--- src/rtl/sum_display_pkg.sv ---
// Shared constants for the binary-to-decimal seven-segment display:
// datapath widths, FSM state encoding, segment patterns and the
// double-dabble step helper.
package sum_display_pkg;

  // Datapath widths
  localparam int VALUE_W   = 9;                  // binary operand bits
  localparam int BCD_W     = 12;                 // three BCD digits
  localparam int SR_W      = VALUE_W + BCD_W;    // combined shift register
  localparam int NUM_STEPS = 9;                  // one step per operand bit
  localparam int CNT_W     = 4;                  // step counter width
  localparam int DIGIT_W   = 4;
  localparam int SEG_W     = 7;

  // Counter value during the final double-dabble step
  localparam logic [CNT_W-1:0] LAST_STEP = CNT_W'(NUM_STEPS - 1);

  // FSM state encoding
  localparam logic [1:0] ST_IDLE   = 2'd0;
  localparam logic [1:0] ST_SHIFT  = 2'd1;
  localparam logic [1:0] ST_UPDATE = 2'd2;

  // Active-low segment patterns, bit6=g .. bit0=a
  localparam logic [SEG_W-1:0] SEG_0     = 7'b1000000;
  localparam logic [SEG_W-1:0] SEG_1     = 7'b1111001;
  localparam logic [SEG_W-1:0] SEG_2     = 7'b0100100;
  localparam logic [SEG_W-1:0] SEG_3     = 7'b0110000;
  localparam logic [SEG_W-1:0] SEG_4     = 7'b0011001;
  localparam logic [SEG_W-1:0] SEG_5     = 7'b0010010;
  localparam logic [SEG_W-1:0] SEG_6     = 7'b0000010;
  localparam logic [SEG_W-1:0] SEG_7     = 7'b1111000;
  localparam logic [SEG_W-1:0] SEG_8     = 7'b0000000;
  localparam logic [SEG_W-1:0] SEG_9     = 7'b0010000;
  localparam logic [SEG_W-1:0] SEG_BLANK = 7'b1111111;

  // One double-dabble step: every BCD nibble >= 5 gets +3, then the whole
  // register shifts left by one. The BCD field sits above the binary field.
  function automatic logic [SR_W-1:0] dabble_step(input logic [SR_W-1:0] sr);
    logic [SR_W-1:0] adj;
    adj = sr;
    for (int i = 0; i < BCD_W / DIGIT_W; i++) begin
      if (adj[VALUE_W + DIGIT_W*i +: DIGIT_W] >= 4'd5) begin
        adj[VALUE_W + DIGIT_W*i +: DIGIT_W] = adj[VALUE_W + DIGIT_W*i +: DIGIT_W] + 4'd3;
      end else begin
        adj[VALUE_W + DIGIT_W*i +: DIGIT_W] = adj[VALUE_W + DIGIT_W*i +: DIGIT_W];
      end
    end
    return {adj[SR_W-2:0], 1'b0};
  endfunction

endpackage

--- src/rtl/bcd_to_seg.sv ---
// Combinational BCD digit to active-low seven-segment decoder with a
// blanking override for leading-zero suppression.
module bcd_to_seg
  import sum_display_pkg::*;
(
  input  logic [DIGIT_W-1:0] digit,
  input  logic               blank,
  output logic [SEG_W-1:0]   seg
);

  // Decode the digit, or force all segments off when blanked
  always_comb begin
    seg = SEG_BLANK;
    if (blank) begin
      seg = SEG_BLANK;
    end else begin
      case (digit)
        4'd0:    seg = SEG_0;
        4'd1:    seg = SEG_1;
        4'd2:    seg = SEG_2;
        4'd3:    seg = SEG_3;
        4'd4:    seg = SEG_4;
        4'd5:    seg = SEG_5;
        4'd6:    seg = SEG_6;
        4'd7:    seg = SEG_7;
        4'd8:    seg = SEG_8;
        4'd9:    seg = SEG_9;
        default: seg = SEG_BLANK;
      endcase
    end
  end

endmodule

--- src/rtl/sum_hex_display.sv ---
// Converts a 9-bit binary value to three decimal digits with a sequential
// double-dabble engine and shows them on three seven-segment displays.
// A load starts a 9-step conversion; the new digits and a done pulse
// appear together ten cycles after the load.
module sum_hex_display
  import sum_display_pkg::*;
(
  input  logic               clk,
  input  logic               rst,
  input  logic               load,
  input  logic [VALUE_W-1:0] value,
  output logic               busy,
  output logic               done,
  output logic [SEG_W-1:0]   HEX0,
  output logic [SEG_W-1:0]   HEX1,
  output logic [SEG_W-1:0]   HEX2
);

  logic [1:0]       state_q,  state_d;
  logic [SR_W-1:0]  sr_q,     sr_d;
  logic [CNT_W-1:0] cnt_q,    cnt_d;
  logic [BCD_W-1:0] digits_q, digits_d;
  logic             busy_q,   busy_d;
  logic             done_q,   done_d;
  logic [SEG_W-1:0] hex0_q,   hex0_d;
  logic [SEG_W-1:0] hex1_q,   hex1_d;
  logic [SEG_W-1:0] hex2_q,   hex2_d;
  logic             blank2_s;
  logic             blank1_s;

  // FSM, shift register and step counter next-state logic. The digit
  // register is loaded on the edge entering UPDATE so the new digits are
  // already on the display during the done cycle.
  always_comb begin
    state_d  = state_q;
    sr_d     = sr_q;
    cnt_d    = cnt_q;
    digits_d = digits_q;
    case (state_q)
      ST_IDLE: begin
        if (load) begin
          sr_d    = {{BCD_W{1'b0}}, value};
          cnt_d   = 4'd0;
          state_d = ST_SHIFT;
        end else begin
          state_d = ST_IDLE;
        end
      end
      ST_SHIFT: begin
        sr_d = dabble_step(sr_q);
        if (cnt_q == LAST_STEP) begin
          cnt_d    = 4'd0;
          digits_d = sr_d[SR_W-1:VALUE_W];
          state_d  = ST_UPDATE;
        end else begin
          cnt_d = cnt_q + 4'd1;
        end
      end
      ST_UPDATE: begin
        state_d = ST_IDLE;
      end
      default: begin
        state_d = ST_IDLE;
        cnt_d   = 4'd0;
      end
    endcase
  end

  // Status flags registered from the next state so they align with it
  always_comb begin
    busy_d = (state_d == ST_SHIFT) || (state_d == ST_UPDATE);
    done_d = (state_d == ST_UPDATE);
  end

  // Leading-zero suppression on the next digit values
  always_comb begin
    blank2_s = (digits_d[11:8] == 4'd0);
    blank1_s = blank2_s && (digits_d[7:4] == 4'd0);
  end

  bcd_to_seg u_seg0 (
    .digit (digits_d[3:0]),
    .blank (1'b0),
    .seg   (hex0_d)
  );

  bcd_to_seg u_seg1 (
    .digit (digits_d[7:4]),
    .blank (blank1_s),
    .seg   (hex1_d)
  );

  bcd_to_seg u_seg2 (
    .digit (digits_d[11:8]),
    .blank (blank2_s),
    .seg   (hex2_d)
  );

  // State and output registers with synchronous reset
  always_ff @(posedge clk) begin
    if (rst) begin
      state_q  <= ST_IDLE;
      sr_q     <= {SR_W{1'b0}};
      cnt_q    <= 4'd0;
      digits_q <= {BCD_W{1'b0}};
      busy_q   <= 1'b0;
      done_q   <= 1'b0;
      hex0_q   <= SEG_0;
      hex1_q   <= SEG_BLANK;
      hex2_q   <= SEG_BLANK;
    end else begin
      state_q  <= state_d;
      sr_q     <= sr_d;
      cnt_q    <= cnt_d;
      digits_q <= digits_d;
      busy_q   <= busy_d;
      done_q   <= done_d;
      hex0_q   <= hex0_d;
      hex1_q   <= hex1_d;
      hex2_q   <= hex2_d;
    end
  end

  assign busy = busy_q;
  assign done = done_q;
  assign HEX0 = hex0_q;
  assign HEX1 = hex1_q;
  assign HEX2 = hex2_q;

endmodule

--- config.mk ---
export PLATFORM = asap7
export DESIGN_NAME = sum_hex_display
export DESIGN_NICKNAME = d
export VERILOG_FILES = /design/src/rtl/sum_display_pkg.sv /design/src/rtl/bcd_to_seg.sv /design/src/rtl/sum_hex_display.sv
export SDC_FILE = /design/constraint.sdc
export NUM_CORES = 1
export LEC_CHECK = 0
export CAP_MARGIN = 20
export CORE_ASPECT_RATIO = 0.6
export CORE_MARGIN = 2
export CORE_UTILIZATION = 35
export CORNER = BC
export DETAILED_ROUTE_END_ITERATION = 8
export DONT_BUFFER_PORTS = 1
export SETUP_SLACK_MARGIN = 30.0
export SLEW_MARGIN = 20
export SYNTH_ARGS = -nofsm -noshare
export SYNTH_HDL_FRONTEND = slang
export SYNTH_SLANG_ARGS = --single-unit
--- constraint.sdc ---
# times in ps, capacitances in fF
create_clock -name clk -period 230 [get_ports clk]
set_input_delay 57.5 -clock clk [delete_from_list [all_inputs] [get_ports clk]]
set_output_delay 57.5 -clock clk [all_outputs]
set_load 1 [all_outputs]
==> results of run 1 <==
==> power by group <==
group / switching, uW / leakage (uW) / internal (uW)
sequential: 5.13 / 0.00952 / 409
clock: 152 / 0.00172 / 219
combinational: 30.2 / 0.0279 / 22.2
==> kinds of logic after synthesis <==
family | count (synthesis) | synth area share (%)
xor+xnor | 3 | 0.9755
buf+inv | 63 | 7.272
compound gates | 104 | 25.72
flops | 61 | 36.06
simple gates | 158 | 29.97
==> Yosys cell counts, types with 7 or more instances <==
cell type,count
AND2x2,36
AND3x1,16
AO21x1,30
AO221x1,15
BUFx2,15
DFFHQNx1,61
INVx1,41
NAND2x1,38
NOR2x1,28
OA211x2,10
OA21x2,13
OAI22x1,7
OR2x2,11
OR3x1,14
==> final timing paths <==
| check | startpoint | to | slack (ps) | cells after the start |
|---|---|---|---|---|
| min | rst | sr_q[19] | 14 | 1 |
| max | cnt_q[2] | HEX1[1] | 7 | 7 |
| min reg2reg | digits_q[9] | digits_q[9] | 50 | 2 |
| max reg2reg | cnt_q[2] | HEX1[1] | 7 | 7 |
==> layer usage <==
metal,vias to the layer above,share of wire [%],global-route usage [%],wire [um]
M7,-,0,0,0
M6,0,0,0,0
M5,0,3.2,1.298,30
M4,30,11,2.297,107
M3,182,41,7.226,382
M2,1797,45,11.69,421
M1,1392,-,-,-
==> area by class of cell <==
| class | instances | area, um^2 |
|---|---|---|
| clock buffer | 15 | 2.012 |
| clock inverter | 1 | 0.07290 |
| fill | 660 | 79.99 |
| inverter | 43 | 1.939 |
| multi-input combinational | 265 | 28.52 |
| sequential | 61 | 17.83 |
| tap | 66 | 1.925 |
| timing repair buffer | 33 | 3.397 |
==> per-stage QoR <==
| stage | TNS [ps] | cell area [um^2] | total power [uW] |
|---|---|---|---|
| floorplan | 0 | 49.40 | 477.3 |
| global placement | 0 | 51.73 | 480.3 |
| detailed placement | -13.99 | 51.73 | 480.3 |
| CTS | 0 | 55.13 | 842.3 |
| global route | 0 | 55.70 | 860.3 |
| finish | 0 | 55.70 | 836.3 |
==> critical path, cell delays in order (launching register included) <==
cell	delay [ps]
DFFHQNx2	46
NAND2x1	8
OR5x1	43
BUFx6f	20
OR3x2	30
AOI22x1	21
AND5x2	27
AO211x2	18
==> flip-flops by register name, summed over array words and instances, names as in the netlist <==
name,count
sr_q,21
HEX1,7
HEX2,7
state_q,2
busy,1
digits_q,12
HEX0,7
cnt_q,4
==> timing repair <==
action                                 4_1_cts  5_1_grt
cloned                                       1        0
gates resized for setup                      9        9
setup endpoints to repair                   20       21
pin swaps                                    7        6
endpoints found under the hold margin        0        0
setup buffers                                8        2
==> impl_results.md, run 1 <==
- Most common cell after layout, fill and taps aside: DFFHQNx1
- Initial Util: 36.35%
- Leak: 0.03914 uW
- Seq cells post-synth: 61
- CTS tree: built
- Clk sinks: 61
- Finished Core Util: 41.05%
- WL per Instance: between 1.5 and 2 um
- Nets: 425
- Post-synthesis cell type count: 37
- Cell accounting for the most synthesized area: DFFHQNx1
- Hold Crit Class: in -> reg
- Routed vias: between 3000 and 4000
- Tmin final: 222.9 ps
- Peak supply drop: 0.003424 V
- RSZ-0062 raised after global routing: yes
- Inserted Clock Buffers: 9
- DR DRC count: 0
- Final Wtd Congestion: 0.5466
- Power Density: around 15000 nW/um^2
- Final slew viol count: 0
- Clock-pin slew on the worst setup and hold paths: 16 ps
- Clk_skew: 2.702 ps
- Vias per cell: approximately 7.0
- Commonest non-fill, non-tap cells in the layout: 58 x DFFHQNx1, 41 x INVx1, 35 x AND2x2
- Max Fclk: between 4000 and 5000 MHz
- Final ANT Viol Nets: 0
- DP Cell Count: 457
- CTS root buf: BUFx4
- Mapped Area: 49.32 um^2
- Status: complete, no violations
- Ys async rst share: 0%
- Max_slew headroom: between 70 and 80%
- Setup slack after layout: 7.064 ps
- FP Rows: 33
- Yosys warnings: 1
- Share of cells above drive strength 1: 35.65%
- Initial DRC count: ~110
- Setup-failing EPs final: 0
- H-tree Lvls: 3
- Height of the die: 13.20 um
- Die X: 19.33 um
- Post-Place Setup Slack: -3.808 ps
- Max clock buf depth: 2
- Critical Path Start Type: flop
- First-pass GRT wire length: 1517 um
- Crit path kind: reg -> reg
- Least-Margin Pin Slew: about 71 ps
- Max_cap viols: 0
- Ports: 35
- Tcrit/Tclk final: between 90% and 100%
- Synth top area share: 36.06%
- 1st-pass router iterations: 4
- Synth top area cells: DFFHQNx1 36%, NAND2x1 6.7%, AND2x2 6.4%
- Core box area: around 140 um^2
- Post-synthesis instance total: 389
- Final hold vios: 0
- Seq/Total Area, Yosys: 36.06%
- Worst-Skew Late Latency: 46 ps
- Die area: about 250 um^2
- Post-Syn Nets: 401
- Worst endpoint required time: 268 ps
- GRT Resource Usage Total: ~4.6%
- CP Data Arrival Time: 261 ps
- Top FF cell, synth: DFFHQNx1
- Hold-fix buffers, CTS: 0
- Vias in the first global route: 3138
- Area Growth Syn to Fin: 12.92%
- Post-DP HPWL: 693.3 um
- Largest net degree at the start of global routing: 28
- Mean Syn Cell Area: 0.1268 um^2
- GR Overflow Total: 0
- CP Max Fanout: 6
- IO buf count: 0
- Final cell count without fillers: 484
- Antenna diodes: 0
- Final hold slack: roughly 14 ps
- Critical Path Sink Type: flop
- Final wirelength: 943 um
Power figures use the tool's default switching activity.
==> inputs of run 2 (changes only) <==
--- a/config.mk
+++ b/config.mk
@@ -5,6 +5,7 @@
 export SDC_FILE = /design/constraint.sdc
 export NUM_CORES = 1
 export LEC_CHECK = 0
+export ABC_AREA = 1
 export CAP_MARGIN = 20
 export CORE_ASPECT_RATIO = 0.6
 export CORE_MARGIN = 2
==> run 2 against run 1 <==
  * Clock skew increased by 0.94 ps
  * Global-route usage decreased by 0.066 points
  * Routed wire length decreased by 3.0%
  * Sequential cell count unchanged
  * Largest cell class unchanged
  * Area after synthesis decreased by 0.50%
  * Non-clock buffer count increased by 26
  * Clock power increased by 19%
  * Cell count increased by 7.2%
  * Highest routed layer unchanged
  * Combinational power increased by 5.5%
  * Register-to-register slack improved by 11 ps
  * Largest power group is now the clock network
==> impl_results.md, run 2 <==
- Status: complete, no violations (unchanged)
- Hold Crit Endpoint: HEX0[3] (was sr_q[19])
- Finished Core Util: 43.17% (was 41.05%)
- Reg-to-reg endpoint: HEX1[2] (was HEX1[1])
- Final Wtd Congestion: 0.5507 (was 0.5466)
- Max_slew headroom: 81.77% (was 77.91%)
- Final hold vios: 0 (unchanged)
- Final slew viol count: 0 (unchanged)
- Area Growth Syn to Fin: 19.34% (was 12.92%)
- Post-Syn Nets: 405 (was 401)
- Max reg flops: 21 (unchanged)
- Least-Margin Pin Slew: 58.34 ps (was 70.68 ps)
- Initial DRC count: 84 (was 109)
- IO buf count: 0 (unchanged)
- First-pass GRT wire length: 1478 um (was 1517 um)
- Vias in the first global route: 3197 (was 3138)
- Max clock buf depth: 2 (unchanged)
- Seq cells post-synth: 61 (unchanged)
- CP Max Fanout: 8 (was 6)
- Ys async rst share: 0% (unchanged)
- Mean Syn Cell Area: 0.1249 um^2 (was 0.1268 um^2)
- Initial Util: 36.17% (was 36.35%)
- Setup-failing EPs final: 0 (unchanged)
- Count leader, synth: INVx1 (was DFFHQNx1)
- Tcrit/Tclk final: 92.24% (was 96.93%)
- CTS tree: built (unchanged)
- Worst-Skew Late Latency: 47 ps (was 46 ps)
- CTS root buf: BUFx4 (unchanged)
- Worst endpoint required time: 267 ps (was 268 ps)
- Vias per cell: 6.331 (was 7.027)
- Critical Path Sink Type: flop (unchanged)
- Mapped Area: 49.08 um^2 (was 49.32 um^2)
- R2R Setup Slk: 18 ps (was 7 ps)
- Antenna diodes: 0 (unchanged)
- Core box area: 135.7 um^2 (unchanged)
- Leak: 0.04279 uW (was 0.03914 uW)
- Most common cell after layout, fill and taps aside: INVx1 (was DFFHQNx1)
- Final wirelength: 915 um (was 943 um)
- Die area: 254.0 um^2 (was 255.0 um^2)
- Synth top area cells: DFFHQNx1 36%, AND2x2 6.6%, NAND2x1 6.4% (was DFFHQNx1 36%, NAND2x1 6.7%, AND2x2 6.4%)
- Cell accounting for the most synthesized area: DFFHQNx1 (unchanged)
- GR Overflow Total: 0 (unchanged)
- WL per Instance: 1.763 um (was 1.948 um)
- Die X: 19.29 um (was 19.33 um)
- Hold depth: 1 (unchanged)
- Max Fclk: 4714 MHz (was 4486 MHz)
- Post-Layout Inst Area: 58.57 um^2 (was 55.70 um^2)
- CP Data Arrival Time: 249 ps (was 261 ps)
- Post-synthesis cell type count: 31 (was 37)
- Share of cells above drive strength 1: 37.75% (was 35.65%)
- Seq/Total Area, Yosys: 36.24% (was 36.06%)
- Top FF cell, synth: DFFHQNx1 (unchanged)
- Setup TNS: 0 ps (unchanged)
- Yosys warnings: 1 (unchanged)
- Ports: 35 (unchanged)
- Hold Crit Class: in -> reg (unchanged)
- Inserted Clock Buffers: 9 (unchanged)
- Power Density: 15420 nW/um^2 (was 15020 nW/um^2)
- RSZ-0062 raised after global routing: yes (unchanged)
- H-tree Lvls: 3 (unchanged)
- Nets: 460 (was 425)
- Peak supply drop: 0.004153 V (was 0.003424 V)
- Post-synthesis instance total: 393 (was 389)
- Largest register by flop count: sr_q (unchanged)
- Largest regs: sr_q: 21 flops, digits_q: 12 flops (unchanged)
- Final ANT Viol Nets: 0 (unchanged)
- FP Rows: 33 (unchanged)
- Crit path kind: reg -> reg (unchanged)
- Post-DP HPWL: 683.9 um (was 693.3 um)
- Hold_sp: rst (unchanged)
- Hold-fix buffers, CTS: 0 (unchanged)
- Routed vias: 3286 (was 3401)
- Clock-pin slew on the worst setup and hold paths: 18 ps (was 16 ps)
- Commonest non-fill, non-tap cells in the layout: 62 x INVx1, 60 x DFFHQNx1, 50 x BUFx3 (was 58 x DFFHQNx1, 41 x INVx1, 35 x AND2x2)
- Placed inst area: 52.56 um^2 (was 51.73 um^2)
- DR DRC count: 0 (unchanged)
- 1st-pass router iterations: 3 (was 4)
- Fill cell count: 660 (unchanged)
- Max_cap viols: 0 (unchanged)
- Largest net degree at the start of global routing: 28 (unchanged)
- Synth top area share: 36.24% (was 36.06%)
- GRT Resource Usage Total: 4.487% (was 4.554%)
- Reg-to-reg startpoint: cnt_q[0] (was cnt_q[2])
- Height of the die: 13.17 um (was 13.20 um)
- Clk_skew: 3.643 ps (was 2.702 ps)
- Tmin final: 212.1 ps (was 222.9 ps)
- Worst reg2reg path depth: 10 (was 7)
- Critical Path Start Type: flop (unchanged)
- Top cells by count, synth: 68 x INVx1, 61 x DFFHQNx1, 37 x AND2x2 (was 61 x DFFHQNx1, 41 x INVx1, 38 x NAND2x1)
- Clk sinks: 61 (unchanged)
==> run 2: logic make-up after synthesis <==
family	count (synthesis)	share of synthesized area, %
xor+xnor	8	2.614
buf+inv	88	9.537
compound gates	96	22.28
simple gates	140	29.32
flops	61	36.24
==> run 2: worst max path at each step <==
stage | start | to | slack (ps)
after floorplan | cnt_q[3] | HEX0[6] | 5
after global placement | cnt_q[2] | HEX2[0] | 12
after detailed placement | cnt_q[2] | HEX1[2] | 10
after CTS | cnt_q[2] | HEX2[0] | 18
after global routing | cnt_q[0] | HEX1[6] | 8
final | cnt_q[0] | HEX1[2] | 18
==> run 2: per-stage QoR <==
stage	total power [uW]	hold WS, ps	std cells	setup WS, ps
2_1_floorplan	469.3	43.99	393	4.997
3_3_place_gp	473.0	46.35	474	11.64
5_1_grt	921.8	3.256	519	8.152
4_1_cts	906.8	3.917	515	17.79
3_5_place_dp	473.3	46.67	474	9.910
6_report	903.0	4.694	519	17.85
==> run 2: what timing repair did <==
action,4_1_cts,5_1_grt
setup endpoints to repair,19,35
setup buffers,25,4
pin swaps,24,3
endpoints found under the hold margin,0,0
resized for setup,17,2
==> run 2: cell type report <==
class                      count  area [um^2]  area share [%]
sequential                    61        17.80           30.40
tap                           66        1.925           3.286
multi-input combinational    244        27.24           46.50
timing repair buffer          59        5.657           9.659
clock inverter                 2       0.1750          0.2987
clock buffer                  14        2.333           3.983
inverter                      73        3.441           5.875
==> run 2: layer usage <==
metal  wire length (um)  global-route usage, %  up-vias
M7                    0                      0        -
M6                    0                      0        0
M5                   22                  1.130        0
M4                   90                  2.603       30
M3                  411                  7.933      145
M2                  391                  10.39     1749
M1                    -                      -     1362
==> run 2: worst max-delay path, stage by stage (launching register included) <==
cell and delay [ps]:
DFFHQNx1 47, NAND2x1 16, NOR2x2 13, NAND2x2 12
BUFx6f 20, AOI21x1 18, NOR2x2 15, INVx1 12
AND3x1 25, NAND2x1 9, NAND2x1 10
==> run 2: where the power goes <==
group          total, uW  switching (uW)  internal, uW
clock network        439             162           278
registers            408            2.85           405
logic               55.3            30.5          24.7
==> inputs of run 3 (changes only) <==
--- a/config.mk
+++ b/config.mk
@@ -7,14 +7,16 @@
 export LEC_CHECK = 0
 export ABC_AREA = 1
 export CAP_MARGIN = 20
+export CELL_PAD_IN_SITES_DETAIL_PLACEMENT = 1
+export CELL_PAD_IN_SITES_GLOBAL_PLACEMENT = 2
 export CORE_ASPECT_RATIO = 0.6
 export CORE_MARGIN = 2
-export CORE_UTILIZATION = 35
+export CORE_UTILIZATION = 37
 export CORNER = BC
 export DETAILED_ROUTE_END_ITERATION = 8
 export DONT_BUFFER_PORTS = 1
+export PLACE_DENSITY_LB_ADDON = 0.1
 export SETUP_SLACK_MARGIN = 30.0
-export SLEW_MARGIN = 20
 export SYNTH_ARGS = -nofsm -noshare
 export SYNTH_HDL_FRONTEND = slang
 export SYNTH_SLANG_ARGS = --single-unit
==> run 3 against run 2 <==
  * Routed wire length grew 8.6%
  * Count of clock-buffer cells in the layout grew 2
  * Hold slack gained 0.83 ps
  * Non-clock buffer count grew 19
  * Global-route usage grew 0.50 points
  * Sequential power is essentially flat
  * Clock skew shrank 1.0 ps
  * Utilization grew 3.8 points
  * Critical path type unchanged
==> impl_results.md, run 3 (synthesis results as in run 2) <==
- Final Wtd Congestion: 0.5366 (was 0.5507)
- Max reg flops: 21 (unchanged)
- Cell mode on critical path: NOR2x2 (was NAND2x1)
- Tcrit/Tclk final: 96.94% (was 92.24%)
- Largest register by flop count: sr_q (unchanged)
- Vias per cell: 6.293 (was 6.331)
- Setup slack after layout: 7.032 ps (was 17.85 ps)
- Die area: 243.8 um^2 (was 254.0 um^2)
- Tmin final: 223.0 ps (was 212.1 ps)
- H-tree Lvls: 3 (unchanged)
- Crit path kind: reg -> reg (unchanged)
- Routed vias: 3373 (was 3286)
- Post-Place Setup Slack: 0.6626 ps (was 9.910 ps)
- Worst endpoint required time: 268 ps (was 267 ps)
- Hold-fix buffers, CTS: 0 (unchanged)
- CP Data Arrival Time: 261 ps (was 249 ps)
- CTS tree: built (unchanged)
- Nets: 479 (was 460)
- Area Growth Syn to Fin: 22.40% (was 19.34%)
- First-pass GRT wire length: 1574 um (was 1478 um)
- DR DRC count: 0 (unchanged)
- Max clock buf depth: 2 (unchanged)
- Largest regs: sr_q: 21 flops, digits_q: 12 flops (unchanged)
- CP Max Fanout: 6 (was 8)
- FP Rows: 32 (was 33)
- Ports: 35 (unchanged)
- Status: complete, no violations (unchanged)
- Hold Crit Class: in -> reg (unchanged)
- RSZ-0062 raised after global routing: yes (unchanged)
- Total Power Consumption: 890.6 uW (was 903.0 uW)
- Slowest cell on the critical path: DFFHQNx1 (unchanged)
- Vias in the first global route: 3298 (was 3197)
- Share of cells above drive strength 1: 39.83% (was 37.75%)
- Core box area: 127.8 um^2 (was 135.7 um^2)
- Clk sinks: 61 (unchanged)
- Power Density: 14830 nW/um^2 (was 15420 nW/um^2)
- Critical Path Sink Type: flop (unchanged)
- Initial DRC count: 42 (was 84)
- GRT Resource Usage Total: 4.986% (was 4.487%)
- Final ANT Viol Nets: 0 (unchanged)
- WL per Instance: 1.854 um (was 1.763 um)
- CP Buf/Inv Count: 4 (was 2)
- Largest net degree at the start of global routing: 25 (was 28)
- Clk_skew: 2.627 ps (was 3.643 ps)
- Largest delay contributor family on the critical path: simple AND/OR/NAND/NOR gates (unchanged)
- Max_cap viols: 0 (unchanged)
- Clock-pin slew on the worst setup and hold paths: 16 ps (was 18 ps)
- GR Overflow Total: 0 (unchanged)
- Max_slew headroom: 84.19% (was 81.77%)
- Critical Path Start Type: flop (unchanged)
- Most common cell after layout, fill and taps aside: BUFx3 (was INVx1)
- Setup-failing EPs final: 0 (unchanged)
- Final hold vios: 0 (unchanged)
- 1st-pass router iterations: 2 (was 3)
- Inserted Clock Buffers: 9 (unchanged)
- Die X: 18.87 um (was 19.29 um)
- IO buf count: 0 (unchanged)
- Commonest non-fill, non-tap cells in the layout: 68 x BUFx3, 64 x INVx1, 60 x DFFHQNx1 (was 62 x INVx1, 60 x DFFHQNx1, 50 x BUFx3)
- Final slew viol count: 0 (unchanged)
- CTS root buf: BUFx4 (unchanged)
- Final wirelength: 994 um (was 915 um)
- Antenna diodes: 0 (unchanged)
- Least-Margin Pin Slew: 50.61 ps (was 58.34 ps)
- Peak supply drop: 0.005040 V (was 0.004153 V)
- Max Fclk: 4485 MHz (was 4714 MHz)
- Height of the die: 12.92 um (was 13.17 um)
- Worst-path cell chain: INVx4 > NOR2x2 > BUFx6f > INVx6 > NOR2x2 > NOR2x2 > AOI21x1 > NAND2x1 > BUFx3 > NOR2x1 > OAI21x1 > NAND2x2 (was NAND2x1 > NOR2x2 > NAND2x2 > BUFx6f > AOI21x1 > NOR2x2 > INVx1 > AND3x1 > NAND2x1 > NAND2x1)
- Worst-Skew Late Latency: 46 ps (was 47 ps)
- Leak: 0.04540 uW (was 0.04279 uW)
- Worst path max stage delay: 47 ps (about the same)
- Post-DP HPWL: 722.5 um (was 683.9 um)
- Setup TNS: 0 ps (unchanged)
- Initial Util: 38.39% (was 36.17%)
run 3: changes by cell type in the layout (fill, tap and decap cells not counted), moves of 3 or more:
cell | before | now
BUFx3 | 50 | 68
BUFx12 | 2 | 6
NAND2x1 | 36 | 33
NAND2x2 | 9 | 12
run 3: per-stage QoR:
step	area [um^2]	utilization, %	cells	hold WS, ps
2_1_floorplan	49.22	-	393	43.99
3_3_place_gp	53.00	41.46	479	45.69
3_5_place_dp	53.00	41.46	479	46.20
4_1_cts	57.82	45.23	517	4.588
5_1_grt	60.07	46.99	536	1.685
6_report	60.07	46.99	536	5.519
run 3: power by group:
part,leakage [uW],switching [uW],internal [uW]
registers,0.00945,2.50,406
clock network,0.00210,150,273
logic,0.0338,32.0,27.1
run 3: repair_timing:
action / in CTS / in global routing
gates resized for setup: 9 / 11
pin swaps: 18 / 12
setup endpoints to repair: 21 / 36
setup buffers: 22 / 19
endpoints found under the hold margin: 0 / 0
run 3: cell type report:
type	instances	area [um^2]
Clock buffer	16	2.391
Sequential cell	61	17.80
Fill cell	855	67.77
Inverter	73	3.412
Multi-Input combinational cell	244	27.22
Timing Repair Buffer	78	7.377
Tap cell	64	1.866
run 3: routing by layer:
metal	routed length, um	share of wire, %	vias up	GRT usage (%)
M5	29	2.9	0	1.416
M7	0	0	-	0
M6	0	0	0	0
M1	-	-	1401	-
M3	463	47	104	9.272
M2	456	46	1831	11.80
M4	45	4.5	37	1.776
run 3: final timing paths:
kind	end	cells after the start	slack, ps	startpoint
setup / recovery	HEX2[6]	12	7	state_q[1]
hold / removal	HEX0[3]	1	6	rst
setup reg to reg	HEX2[6]	12	7	state_q[1]
hold reg to reg	digits_q[8]	3	46	digits_q[8]
